### src/rtl/cal_serial_ctrl.sv
// Bit-serial sequencer: one cal cell stepped N times LSB-first with a recirculated carry,
// producing an N-bit result plus carry, zero and signed-overflow flags.
module cal_serial_ctrl #(
    parameter  int N  = 8,
    localparam int CW = $clog2(N)
) (
    input  logic         clk,
    input  logic         reset,
    input  logic         start,
    input  logic [N-1:0] a,
    input  logic [N-1:0] b,
    input  logic         l,
    input  logic [1:0]   s,
    input  logic         sub,
    output logic         busy,
    output logic         done,
    output logic [N-1:0] result,
    output logic         c_out,
    output logic         zero,
    output logic         ovf
);

    typedef enum logic [1:0] {IDLE, RUN, DONE} state_t;

    localparam logic [CW-1:0] CNT_LAST   = CW'(N - 1);
    localparam logic [CW-1:0] CNT_PENULT = CW'(N - 2);

    // One cal cell: returns {carry_out, out}. Logic path: 0=AND, 1=OR, 2=XOR, 3=NOR.
    function automatic logic [1:0] cal_cell(input logic ai, input logic bi, input logic ci,
                                            input logic li, input logic [1:0] si);
        logic lo;
        logic co;
        logic so;
        so = ai ^ bi ^ ci;
        co = (ai & bi) | (ci & (ai ^ bi));
        case (si)
            2'd0:    lo = ai & bi;
            2'd1:    lo = ai | bi;
            2'd2:    lo = ai ^ bi;
            default: lo = ~(ai | bi);
        endcase
        return li ? {1'b0, lo} : {co, so};
    endfunction

    state_t        state_q;
    logic [N-1:0]  a_sh_q, b_sh_q, res_sh_q;
    logic          l_q, sub_q;
    logic [1:0]    s_q;
    logic          carry_q, c_msb_q;
    logic [CW-1:0] cnt_q;
    logic          busy_q, done_q, c_out_q, zero_q, ovf_q;
    logic [N-1:0]  result_q;

    logic          cell_b;
    logic [1:0]    cell_q;
    logic          cell_out, cell_co;
    logic [N-1:0]  res_sh_d;

    always_comb begin
        cell_b   = b_sh_q[0] ^ (sub_q & ~l_q);
        cell_q   = cal_cell(a_sh_q[0], cell_b, carry_q, l_q, s_q);
        cell_co  = cell_q[1];
        cell_out = cell_q[0];
        res_sh_d = {cell_out, res_sh_q[N-1:1]};
    end

    always_ff @(posedge clk) begin
        if (reset) begin
            state_q  <= IDLE;
            a_sh_q   <= '0;
            b_sh_q   <= '0;
            res_sh_q <= '0;
            l_q      <= 1'b0;
            s_q      <= 2'd0;
            sub_q    <= 1'b0;
            carry_q  <= 1'b0;
            c_msb_q  <= 1'b0;
            cnt_q    <= '0;
            busy_q   <= 1'b0;
            done_q   <= 1'b0;
            result_q <= '0;
            c_out_q  <= 1'b0;
            zero_q   <= 1'b0;
            ovf_q    <= 1'b0;
        end else begin
            case (state_q)
                IDLE: begin
                    busy_q <= 1'b0;
                    done_q <= 1'b0;
                    if (start) begin
                        a_sh_q  <= a;
                        b_sh_q  <= b;
                        l_q     <= l;
                        s_q     <= s;
                        sub_q   <= sub;
                        cnt_q   <= '0;
                        carry_q <= sub & ~l;
                        busy_q  <= 1'b1;
                        state_q <= RUN;
                    end
                end
                RUN: begin
                    res_sh_q <= res_sh_d;
                    a_sh_q   <= a_sh_q >> 1;
                    b_sh_q   <= b_sh_q >> 1;
                    carry_q  <= cell_co;
                    cnt_q    <= cnt_q + CW'(1);
                    // Cell carry-out of bit N-2 is the carry into the MSB.
                    if (cnt_q == CNT_PENULT)
                        c_msb_q <= cell_co;
                    if (cnt_q == CNT_LAST) begin
                        result_q <= res_sh_d;
                        c_out_q  <= cell_co & ~l_q;
                        zero_q   <= (res_sh_d == '0);
                        ovf_q    <= (c_msb_q ^ cell_co) & ~l_q;
                        done_q   <= 1'b1;
                        state_q  <= DONE;
                    end
                end
                DONE: begin
                    done_q  <= 1'b0;
                    busy_q  <= 1'b0;
                    state_q <= IDLE;
                end
                default: state_q <= IDLE;
            endcase
        end
    end

    assign busy   = busy_q;
    assign done   = done_q;
    assign result = result_q;
    assign c_out  = c_out_q;
    assign zero   = zero_q;
    assign ovf    = ovf_q;

endmodule

### config.mk
export PLATFORM = asap7
export DESIGN_NAME = cal_serial_ctrl
export DESIGN_NICKNAME = d
export VERILOG_FILES = /design/src/rtl/cal_serial_ctrl.sv
export SDC_FILE = /design/constraint.sdc
export NUM_CORES = 1
export LEC_CHECK = 0
export BUFFER_PORTS_ARGS = -buffer_cell BUFx2_ASAP7_75t_R
export CORE_AREA = 2.5 2.5 8.7 13.5
export CORNER = BC
export DETAILED_ROUTE_END_ITERATION = 6
export DIE_AREA = 0 0 11.2 16
export GPL_ROUTABILITY_DRIVEN = 0
export PLACE_DENSITY = 0.76
export SLEW_MARGIN = 20
export SYNTH_ARGS = -nofsm -noshare
export SYNTH_HDL_FRONTEND = slang
export SYNTH_SLANG_ARGS = --single-unit
### constraint.sdc
# times in ps, capacitances in fF
create_clock -name clk -period 220 [get_ports clk]
set_clock_uncertainty 20 [all_clocks]
set_input_delay 33 -clock clk [delete_from_list [all_inputs] [get_ports clk]]
set_output_delay 33 -clock clk [all_outputs]
set_load 1 [all_outputs]
**Yosys cells after proc, flatten, opt, wreduce, memory -nomap -nowiden**

Cells that the tools add are included.

- Mux-type cells: 17
- Reductions and logical operators: 13
- Add/subtract/negate cells: 1
- Bitwise logic cells: 15
- Eq/ne operators: 8

Operator list:

| kind | count |
|---|---|
| $pmux W8 S2 | 2 |
| $mux W8 | 2 |
| $reduce_and A2 Y1 | 6 |
| $logic_not A8 Y1 | 1 |
| $and A1 B1 Y1 | 6 |
| $eq A3 B3 Y1 const B | 2 |
| $mux W2 | 3 |
| $pmux W1 S2 | 3 |
| $pmux W3 S2 | 1 |
| $reduce_bool A2 Y1 | 3 |
| $eq A2 B1 Y1 const B | 2 |
| $eq A2 B2 Y1 const B | 2 |
| $logic_not A2 Y1 | 2 |
| $ne A2 B2 Y1 const B | 2 |
| $pmux W2 S2 | 1 |
| $xor A1 B1 Y1 | 4 |
| $add A3 B1 Y3 const B | 1 |
| $mux W1 | 3 |
| $mux W3 | 1 |
| $not A1 Y1 | 3 |
| $pmux W1 S3 | 1 |
| $or A1 B1 Y1 | 2 |
| $reduce_or A2 Y1 | 1 |

- Word-level logic and storage cells: 70
- Bits of input ports: 23
- Register bits after elaboration: 48

**Logic depth before layout (Yosys ltp)**

Gate-level depths: netlist of the first run.

- Word-level depth: 9
- Mapped depth: 8
- Mapped depth without buffers: 8

**Worst setup path after synthesis of the first run**

Ideal clock, no wire load.

- Path kind: flip-flop to flip-flop
- From: register l_q
- To: register zero_q, in the netlist zero
- Arrival: 184.1 ps
- Data required time: 185.0 ps
- Slack: 1.0 ps
- Buffers on the path: 0
- Setup time: 15.0 ps
- Period minus slack after synthesis: 219.0 ps
- Stages on the path, launching flop included: 9
- Cells stage by stage: DFFHQNx1 > INVx1 > NOR2x1 > XNOR2x2 > FAx1 > INVx1 > AO21x1 > OR3x1 > OAI21x1

- Cells in the longest elaborated chain, start to end: 8

RTL lines:

| item | line | source |
|---|---|---|
| from (decl) | 47 | `logic l_q, sub_q;` |
| from (signal assigned) | 93 | `l_q <= l;` |
| $not A1 Y1 | 60 | `cell_b = b_sh_q[0] ^ (sub_q & ~l_q);` |
| $and A1 B1 Y1 | 60 |  |
| $xor A1 B1 Y1 | 60 |  |
| $or A1 B1 Y1 | 38, 40 |  |
| $not A1 Y1 | 40 | `default: lo = ~(ai \| bi);` |
| $pmux W1 S3 | 36 | `case (si)` |
| $mux W2 (*) | 42 | `return li ? {1'b0, lo} : {co, so};` |
| $logic_not A8 Y1 (*) | 114 | `zero_q <= (res_sh_d == '0);` |
| to (signal assigned) | 114 |  |
| to (decl) | 51 | `logic busy_q, done_q, c_out_q, zero_q, ovf_q;` |

Every way passes the cells marked *; elsewhere a longest branch is shown, timed or not.
A chain may end at the register's enable or synchronous reset.

**Worst setup path in the final report of the first run**

Same ends and word-level chain as after synthesis.

==> flow_summary.yaml, run 1 <==
clocking:
  root_buffer: "BUFx4"
  cts-buffers-inserted: 5
  ctsResizeCount: 0
  cts_tree: "done"
  post_cts.repair.setup_buffers: 0
  insertion_delay_ps: 43
  cts_hold_buffers: 7
  cts_sinks: 47
  htreeDepth: 2
  clk_pin_slew_ps: 19
  clk_path_buf_depth: 2
flow_run:
  drv_cap: 0
setup_path:
  start_kind: "register"
  critPathLaunch: "l_q$_SDFFE_PP0P_"
  cp.required_ps: 234
  worst-path-buf-inv: 2
  cp_top_family: "flip-flops"
  rr_startpoint: "l_q$_SDFFE_PP0P_"
  cp_cell_sequence: "INVx1 -> NOR2x1 -> XNOR2x2 -> FAx1 -> INVx1 -> AO21x1 -> OR3x1 -> OAI21x1"
  cp_slowest_cell: "DFFHQNx1"
  slowest_delay_ps: 40
  cp-end-kind: "register"
  worstPathMaxFanout: 3
  crit_arrival_ps: 223
  crit_path_frequent_cell: "INVx1"
  crit_type: "register to register"
min_path:
  hold_class: "input pin to register"
  hold_start: "reset"
timing:
  rsz0062_at_grt: "no"
  setup_violations: 0
  relSlewSlack: 0.799
  tightest_slew_ps: 64.2
  tns_ps: 0
  fin_crit_sh: 0.946
  min_period_ps: 208
  hold_viol: 0
  slew_viol_final: 0
  max_freq_ghz: 4.81
drt:
  drtPass1Iterations: 2
  routed_via_density: 5.85
  routedWlPerCell_um: 1.60
  drc: 0
  drt_iter0_markers: 74
  vias: 2311
  ant_nets: 0
  drt_wl_total_um: 632
global_route:
  grt_pass1_wl_um: 1040
  grt_pass1_vias: 2206
  track_usage: 0.0439
  grt_max_degree: 34
  grt_overflow: 0
synthesis:
  synth_adder_area_share: 0.0100
  synth-xor-area-share: 0.0144
  synth_comb_area_leader: "compound AO/OA/AOI/OAI gates"
  synth-compound-area-share: 0.233
  syn_avg_cell_area_sq_um: 0.126
  synth_seq_cells: 47
  yosysUniqueCellTypes: 28
  netlist_instances: 265
  ys_seq_area_frac: 0.410
  ys_warn_count: 1
  synth_area_sq_um: 33.4
  synth_nets: 289
  yosys.area_share.simple: 0.215
placed_design:
  dpl.cell_count: 374
  port_buffers: 35
  dpl.hpwl_um: 481
cells_and_area:
  fin_cells: 395
  insertedDiodeCount: 0
  fin_util: 0.590
  drive_gt1_frac: 0.413
  syn2layout_area_growth_pct: 17.4
  fillCellCount: 394
  mostFrequentLayoutCell: "BUFx2"
  layout_common_cells: "BUFx2, DFFHQNx1, INVx1"
  final_nets: 338
power_and_ir_drop:
  power_leakage_nw: 24.5
  ir_worst_vdd_v: 0.00393
  power_density_nw_per_um2: 17400
floorplan:
  die-area_sq_um: 179
  die_h_um: 16
  core-area_sq_um: 66.5
  rows: 40
  num_io_pins: 36
  initial_core_util: 0.502
  die_w_um: 11.2
run_status:
  outcome: "finished, final reports clean"
## state kept, by name, summed over array words and instances, names as in the netlist, 2 cells and up
name,flops
a_sh_q,8
b_sh_q,8
cnt_q,3
res_sh_q,7
result,8
s_q,2
state_q,2
## per-layer routing
metal / routed length, um / track usage
M5: 25 / 0.0157
M2: 207 / 0.0797
M6: 0 / 0
M3: 341 / 0.0933
M4: 58 / 0.0242
M7: 0 / 0
## worst register-to-register path, delay by kind of cell, from the launching register on
| kind | cells | stage delay [ps] |
|---|---|---|
| compound gates | 2 | 26 |
| xor+xnor | 1 | 23 |
| fa+ha+maj | 1 | 34 |
| buf+inv | 2 | 26 |
| flops | 1 | 40 |
| simple gates | 2 | 31 |
## synthesized netlist by cell type (all sizes together)
library cell,count,area [sq um]
OA211,38,4.43
AO21,22,1.92
AO22,2,0.262
XNOR2,1,0.160
OAI21,2,0.233
OR3,3,0.306
NAND2,37,3.24
BUF,18,1.94
OR5,2,0.233
AND2,8,0.700
OA21,8,0.816
OR4,1,0.102
AND3,20,1.76
XOR2,2,0.321
NOR3,1,0.292
NOR2,5,0.437
AND4,1,0.102
DFFHQN,47,13.7
INV,44,1.98
MAJ,1,0.131
AOI21,1,0.117
FA,1,0.204
## stage by stage
stage / setup WS (ps) / power (mW) / instance area [sq um] / hold slack [ps]
floorplan: 0.960 / 0.485 / 33.4 / 7.73
global placement: 13.2 / 0.502 / 37.5 / 25.3
detailed placement: 10.2 / 0.504 / 37.5 / 25.8
CTS: 11.6 / 0.682 / 38.8 / 0.0443
global route: 2.58 / 0.701 / 39.2 / 0.162
finish: 11.9 / 0.681 / 39.2 / 1.43
## path summary, 6_finish.rpt
path | end | depth (start not counted) | slack (ps)
setup / recovery | zero$_SDFFE_PP0P_ | 8 | 12
hold / removal | cnt_q[2]$_SDFFE_PP0P_ | 4 | 1
setup reg to reg | zero$_SDFFE_PP0P_ | 8 | 12
hold reg to reg | zero$_SDFFE_PP0P_ | 2 | 27
## cell type report
| cell class | instances | area, sq um | share of cell area |
|---|---|---|---|
| Timing Repair Buffer | 60 | 4.61 | 0.117 |
| Sequential cell | 47 | 13.7 | 0.349 |
| Tap cell | 80 | 2.33 | 0.0595 |
| Inverter | 44 | 1.98 | 0.0506 |
| Multi-Input combinational cell | 156 | 15.8 | 0.402 |
| Clock buffer | 8 | 0.816 | 0.0208 |
## power breakdown
group          total, mW  internal [mW]  leakage [nW]  switching, mW
Clock              0.184         0.0824         0.598          0.102
Combinational      0.133         0.0725          16.3         0.0608
Sequential         0.363          0.345          7.63         0.0186
## logic make-up after synthesis
logic type,after synthesis
flops,47
compound gates,73
simple gates,78
buf+inv,62
xor+xnor,3
fa+ha+maj,2
Power figures use the tool's default switching activity.
==> run 2, diff against run 1 <==
Settings changed: ABC_AREA from default to 1, BUFFER_PORTS_ARGS -buffer_cell BUFx2_ASAP7_75t_R to default, CORE_AREA 2.5 2.5 8.7 13.5 to 2.5 2.5 8.3 12.8, DIE_AREA 0 0 11.2 16 to 0 0 10.8 15.3, DONT_BUFFER_PORTS from default to 1, PLACE_DENSITY 0.76 to 0.75, SETUP_SLACK_MARGIN from default to 40.0.
==> run 2 against run 1 <==
The flow now finishes with violations (hold timing). Non-clock buffer count is 12 lower. Die area down 7.8%. Critical path depth is the same. Largest cell class unchanged. Sequential power barely moved. Clock power grew 15%. Synthesized area decreased by 5.1%.
==> flow_summary.yaml, run 2 <==
global_route:
  grt_pass1_wl_um: 1010
  grt_pass1_vias: 2120
  track_usage: 0.0470
  grt_overflow: 0
  grt_max_degree: 34
synthesis:
  postSynth.asyncResetShare: 0
  ys_warn_count: 1
  synth_area_leaders: "DFFHQNx1, AO21x1, OA211x2"
  syn_avg_cell_area_sq_um: 0.127
  synth.largest_area_cell: "DFFHQNx1"
  yosysMostFrequentCell: "DFFHQNx1"
  synth-main-ff-cell: "DFFHQNx1"
  yosysUniqueCellTypes: 25
  ys_seq_area_frac: 0.432
  synth_nets: 273
  synthTopCellsByCount: "DFFHQNx1, AO21x1, INVx1"
  synth_top_area_frac: 0.432
  netlist_instances: 249
  synth_area_sq_um: 31.7
  synth_seq_cells: 47
setup_path:
  cp_top_family: "flip-flops"
  slowest_delay_ps: 54
  path_depth: 8
  crit_path_frequent_cell: "AOI21x1"
  cp.required_ps: 235
  start_kind: "register"
  cp_cell_sequence: "BUFx3 -> AOI21x1 -> NOR2x1 -> FAx1 -> NOR2x1 -> AOI21x1 -> NAND2x1 -> AOI21x1"
  crit_type: "register to register"
  crit_arrival_ps: 222
  cp-end-kind: "register"
  worst-path-buf-inv: 1
  worstPathMaxFanout: 3
  reg2reg_depth: 8
  cp_slowest_cell: "DFFHQNx2"
timing:
  timing.hold.ws_ps: -40.0
  hold_viol: 7
  rsz0062_at_grt: "yes"
  fin_crit_sh: 0.943
  max_freq_ghz: 4.82
  tns_ps: 0
  relSlewSlack: 0.799
  min_period_ps: 207
  setup_violations: 0
  slew_viol_final: 0
  tightest_slew_ps: 64.4
floorplan:
  rows: 37
  core-area_sq_um: 57.2
  initial_core_util: 0.554
  die_w_um: 10.8
  die-area_sq_um: 165
  num_io_pins: 36
  die_h_um: 15.3
clocking:
  clk_pin_slew_ps: 36
  clk_path_buf_depth: 2
  cts_sinks: 47
  cts_tree: "done"
  insertion_delay_ps: 43
  cts-buffers-inserted: 5
  root_buffer: "BUFx2"
  htreeDepth: 2
cells_and_area:
  final_nets: 315
  drive_gt1_frac: 0.404
  stdcell_area_sq_um: 37.8
  fin_cells: 366
  mostFrequentLayoutCell: "DFFHQNx1"
  insertedDiodeCount: 0
  multi_input_area_sq_um: 15.1
  syn2layout_area_growth_pct: 19.1
  fillCellCount: 317
  regArea_sq_um: 13.7
  layout_common_cells: "DFFHQNx1, BUFx2, AO21x1"
placed_design:
  port_buffers: 0
  place_area_sq_um: 33.7
  dpl.cell_count: 318
  dpl.hpwl_um: 434
power_and_ir_drop:
  p_total_mw: 0.713
  power_density_nw_per_um2: 18900
  ir_worst_vdd_v: 0.0123
  power_leakage_nw: 22.4
flow_run:
  drv_cap: 0
drt:
  vias: 2214
  routed-wl-m3_um: 313
  drc: 0
  drtPass1Iterations: 3
  drt_wl_total_um: 608
  wl_m2_um: 206
  routed_via_density: 6.05
  routedWlPerCell_um: 1.66
  ant_nets: 0
  drt_iter0_markers: 34
  wl_m4_um: 55
  topRoutingLayerUsed: "M5"
run_status:
  outcome: "finished with violations"
  violations: "hold timing"
min_path:
  min_path_cells: 1
  hold_class: "input pin to register"
run 2: cells by family (layout without fill, tap and decap cells):
logic type | Yosys count | count (layout) | share of synthesized area
AOI/OAI and AO/OA | 95 | 95 | 0.307
xor gates and xnor gates | 1 | 1 | 0.00506
adders and majority gates | 1 | 1 | 0.00644
buffers and inverters | 52 | 95 | 0.0943
DFF | 47 | 47 | 0.432
and+or+nand+nor | 53 | 53 | 0.155
run 2: worst reg2reg max path: stages, from the launching register on:
cell and delay, ps:
DFFHQNx2 54, BUFx3 18, AOI21x1 11, NOR2x1 13, FAx1 33, NOR2x1 13, AOI21x1 18, NAND2x1 10
AOI21x1 8
run 2: through the flow:
step                      setup slack (ps)  hold slack, ps  utilization
after global placement                7.00            8.99        0.590
after CTS                             13.5           -40.6        0.654
final                                 12.5           -40.0        0.660
after floorplan                       10.9            15.1            -
after detailed placement              5.23            8.89        0.590
after global routing                  6.75           -42.1        0.660
run 2: cell type report:
cell class              instances  area share
clock buffers                   6      0.0212
clock inverters                 2     0.00386
inverters                      39      0.0510
multi-input cells             150       0.401
flip-flops and latches         47       0.364
well taps                      74      0.0571
repair buffers                 48       0.102
run 2: what timing repair did:
item                       4_1_cts  5_1_grt
hold buffers                    31        1
resized for setup                2        1
setup buffers                    5        3
hold endpoints to repair        28        8
setup endpoints to repair       28       37
pin swaps                        5        2
run 2: metal layers:
| metal | track usage | up-vias |
|---|---|---|
| M3 | 0.0972 | 87 |
| M4 | 0.0220 | 23 |
| M5 | 0.0195 | 0 |
| M2 | 0.0900 | 1195 |
| M6 | 0 | 0 |
| M7 | 0 | - |
| M1 | - | 909 |
run 2: path summary, 6_finish.rpt:
| check | from | end | slack, ps |
|---|---|---|---|
| setup reg to reg | l_q$_SDFFE_PP0P_ | zero$_SDFFE_PP0P_ | 13 |
| setup / recovery | l_q$_SDFFE_PP0P_ | zero$_SDFFE_PP0P_ | 13 |
| hold / removal | reset | zero$_SDFFE_PP0P_ | -40 |
| hold reg to reg | result[0]$_SDFFE_PP0P_ | result[0]$_SDFFE_PP0P_ | 17 |
run 2: where the power goes:
| part | total [mW] | switching [mW] | internal (mW) | leakage, nW |
|---|---|---|---|---|
| Sequential | 0.362 | 0.0168 | 0.345 | 7.71 |
| Combinational | 0.140 | 0.0680 | 0.0715 | 13.9 |
| Clock | 0.211 | 0.114 | 0.0973 | 0.772 |
==> run 3, diff against run 2 <==
Settings changed: CORE_AREA 2.5 2.5 8.3 12.8 to 2.5 2.5 9 14, DIE_AREA 0 0 10.8 15.3 to 0 0 11.5 16.5, GPL_TIMING_DRIVEN from default to 0, PLACE_DENSITY 0.75 to default.
==> run 3 against run 2 <==
The run now ends clean. Register-to-register slack improved by 6 ps. Via count increased by 2.7%. Cell count increased by 8.2%. Clock-buffer cell count unchanged. Setup slack improved by 6.2 ps. Clock power decreased by 17%. Die area increased by 15%. Sequential power about the same. Routed wire length increased by 11%. Critical endpoint is now res_sh_q[7]$_SDFFE_PP0P_. Largest cell class unchanged. Critical path depth decreased by 1.
==> flow_summary.yaml, run 3 (same netlist as run 2, synthesis figures left out) <==
power_and_ir_drop:
  power_density_nw_per_um2: 17500
  p_int_mw: 0.495
  p_sw_mw: 0.200
  seqPwrFrac: 0.519
  power_leakage_nw: 23.8
  comb_power_share: 0.227
  p_sw_frac: 0.288
  power_frac_clock: 0.253
  ir_worst_vdd_v: 0.00461
drt:
  wl_m2_um: 234
  drc: 0
  drtPass1Iterations: 5
  vias: 2273
  routed_via_density: 5.74
  routed-wl-m3_um: 353
  drt_iter0_markers: 48
  wl_m4_um: 49
  drt_wl_total_um: 676
  routedWlPerCell_um: 1.71
  ant_nets: 0
clocking:
  cts_sinks: 47
  root_buffer: "BUFx4"
  insertion_delay_ps: 44
  cts_tree: "done"
  cts-buffers-inserted: 5
  htreeDepth: 2
  clk_path_buf_depth: 2
  clk_pin_slew_ps: 21
flow_run:
  drv_cap: 0
setup_path:
  worstPathMaxFanout: 3
  timing.rr.end: "res_sh_q[7]$_SDFFE_PP0P_"
  crit_type: "register to register"
  start_kind: "register"
  cp-end-kind: "register"
  rrSetupSlack_ps: 19
  rr_startpoint: "l_q$_SDFFE_PP0P_"
  reg2reg_depth: 7
  cp.required_ps: 235
  crit_arrival_ps: 216
cells_and_area:
  layout_common_cells: "BUFx2, DFFHQNx1, AO21x1"
  fin_util: 0.556
  final_nets: 337
  fillCellCount: 424
  insertedDiodeCount: 0
  syn2layout_area_growth_pct: 24.9
  mostFrequentLayoutCell: "BUFx2"
  drive_gt1_frac: 0.446
floorplan:
  rows: 41
  die_h_um: 16.5
  die_w_um: 11.5
  die-area_sq_um: 190
  core-area_sq_um: 71.1
  num_io_pins: 36
  initial_core_util: 0.446
timing:
  fin_crit_sh: 0.915
  setup_violations: 0
  slew_viol_final: 0
  tightest_slew_ps: 51.5
  tns_ps: 0
  min_period_ps: 201
  max_freq_ghz: 4.97
  rsz0062_at_grt: "yes"
  hold_viol: 0
  relSlewSlack: 0.839
min_path:
  min_path_cells: 3
  hold_start: "a[1]"
  holdPathEnd: "a_sh_q[1]$_SDFFE_PP0P_"
  hold_class: "input pin to register"
placed_design:
  port_buffers: 0
  dpl.hpwl_um: 489
global_route:
  grt_overflow: 0
  grt_max_degree: 15
  track_usage: 0.0434
  grt_pass1_wl_um: 1060
  grt_pass1_vias: 2253
run_status:
  outcome: "finished, final reports clean"
run 3: final cells by class:
type / instances / area, sq um / area share
multi-input combinational: 150 / 15.1 / 0.382
sequential: 47 / 13.7 / 0.347
timing repair buffer: 57 / 4.45 / 0.112
tap: 82 / 2.39 / 0.0604
inverter: 39 / 1.90 / 0.0479
buffer: 13 / 1.24 / 0.0313
clock buffer: 6 / 0.583 / 0.0147
clock inverter: 2 / 0.146 / 0.00368
run 3: per-layer routing:
layer	part of all wire	track usage	vias to the layer above
M7	0	0	-
M6	0	0	0
M5	0.056	0.0194	0
M4	0.072	0.0185	25
M3	0.52	0.0969	87
M2	0.35	0.0759	1208
M1	-	-	953
run 3: how the worst max path moves through the flow:
stage | slack [ps] | depth (start not counted) | from | endpoint
floorplan | 11 | 8 | b_sh_q[0]$_SDFFE_PP0P_ | carry_q$_SDFFE_PP0P_
global placement | 2 | 8 | l_q$_SDFFE_PP0P_ | zero$_SDFFE_PP0P_
detailed placement | 0.9 | 8 | l_q$_SDFFE_PP0P_ | zero$_SDFFE_PP0P_
CTS | 18 | 7 | l_q$_SDFFE_PP0P_ | res_sh_q[7]$_SDFFE_PP0P_
global route | 11 | 8 | sub_q$_SDFFE_PP0P_ | res_sh_q[7]$_SDFFE_PP0P_
finish | 19 | 7 | l_q$_SDFFE_PP0P_ | res_sh_q[7]$_SDFFE_PP0P_
run 3: critical path, cell delays in order (launching register included):
cell and delay [ps]:
DFFHQNx2 52, AOI21x1 19, NOR2x1 14, FAx1 38
NOR2x1 12, AOI21x1 12, BUFx3 17, AOI21x1 7
run 3: through the flow:
stage / instances / setup WS (ps) / total power, mW / hold slack (ps) / area, sq um
after floorplan: 249 / 10.9 / 0.483 / 15.1 / 31.9
after global placement: 331 / 1.52 / 0.495 / 15.9 / 34.3
after detailed placement: 331 / 0.950 / 0.495 / 16.1 / 34.3
after CTS: 383 / 18.2 / 0.689 / 0.107 / 38.4
after global routing: 396 / 11.3 / 0.715 / 0.247 / 39.6
final: 396 / 18.7 / 0.694 / 1.54 / 39.6
run 3: power groups by stage:
stage | clock (mW) | combinational [mW] | sequential (mW)
final | 0.176 | 0.158 | 0.361
after detailed placement | 0 | 0.121 | 0.375
after floorplan | 0 | 0.110 | 0.373
after global routing | 0.187 | 0.166 | 0.362
after CTS | 0.178 | 0.150 | 0.361
after global placement | 0 | 0.120 | 0.375
run 3: what timing repair did:
action	CTS	global route
resized for setup	1	4
endpoints found under the setup margin	27	22
hold buffers	33	8
hold endpoints to repair	27	8
pin swaps	5	1
setup buffers	11	5
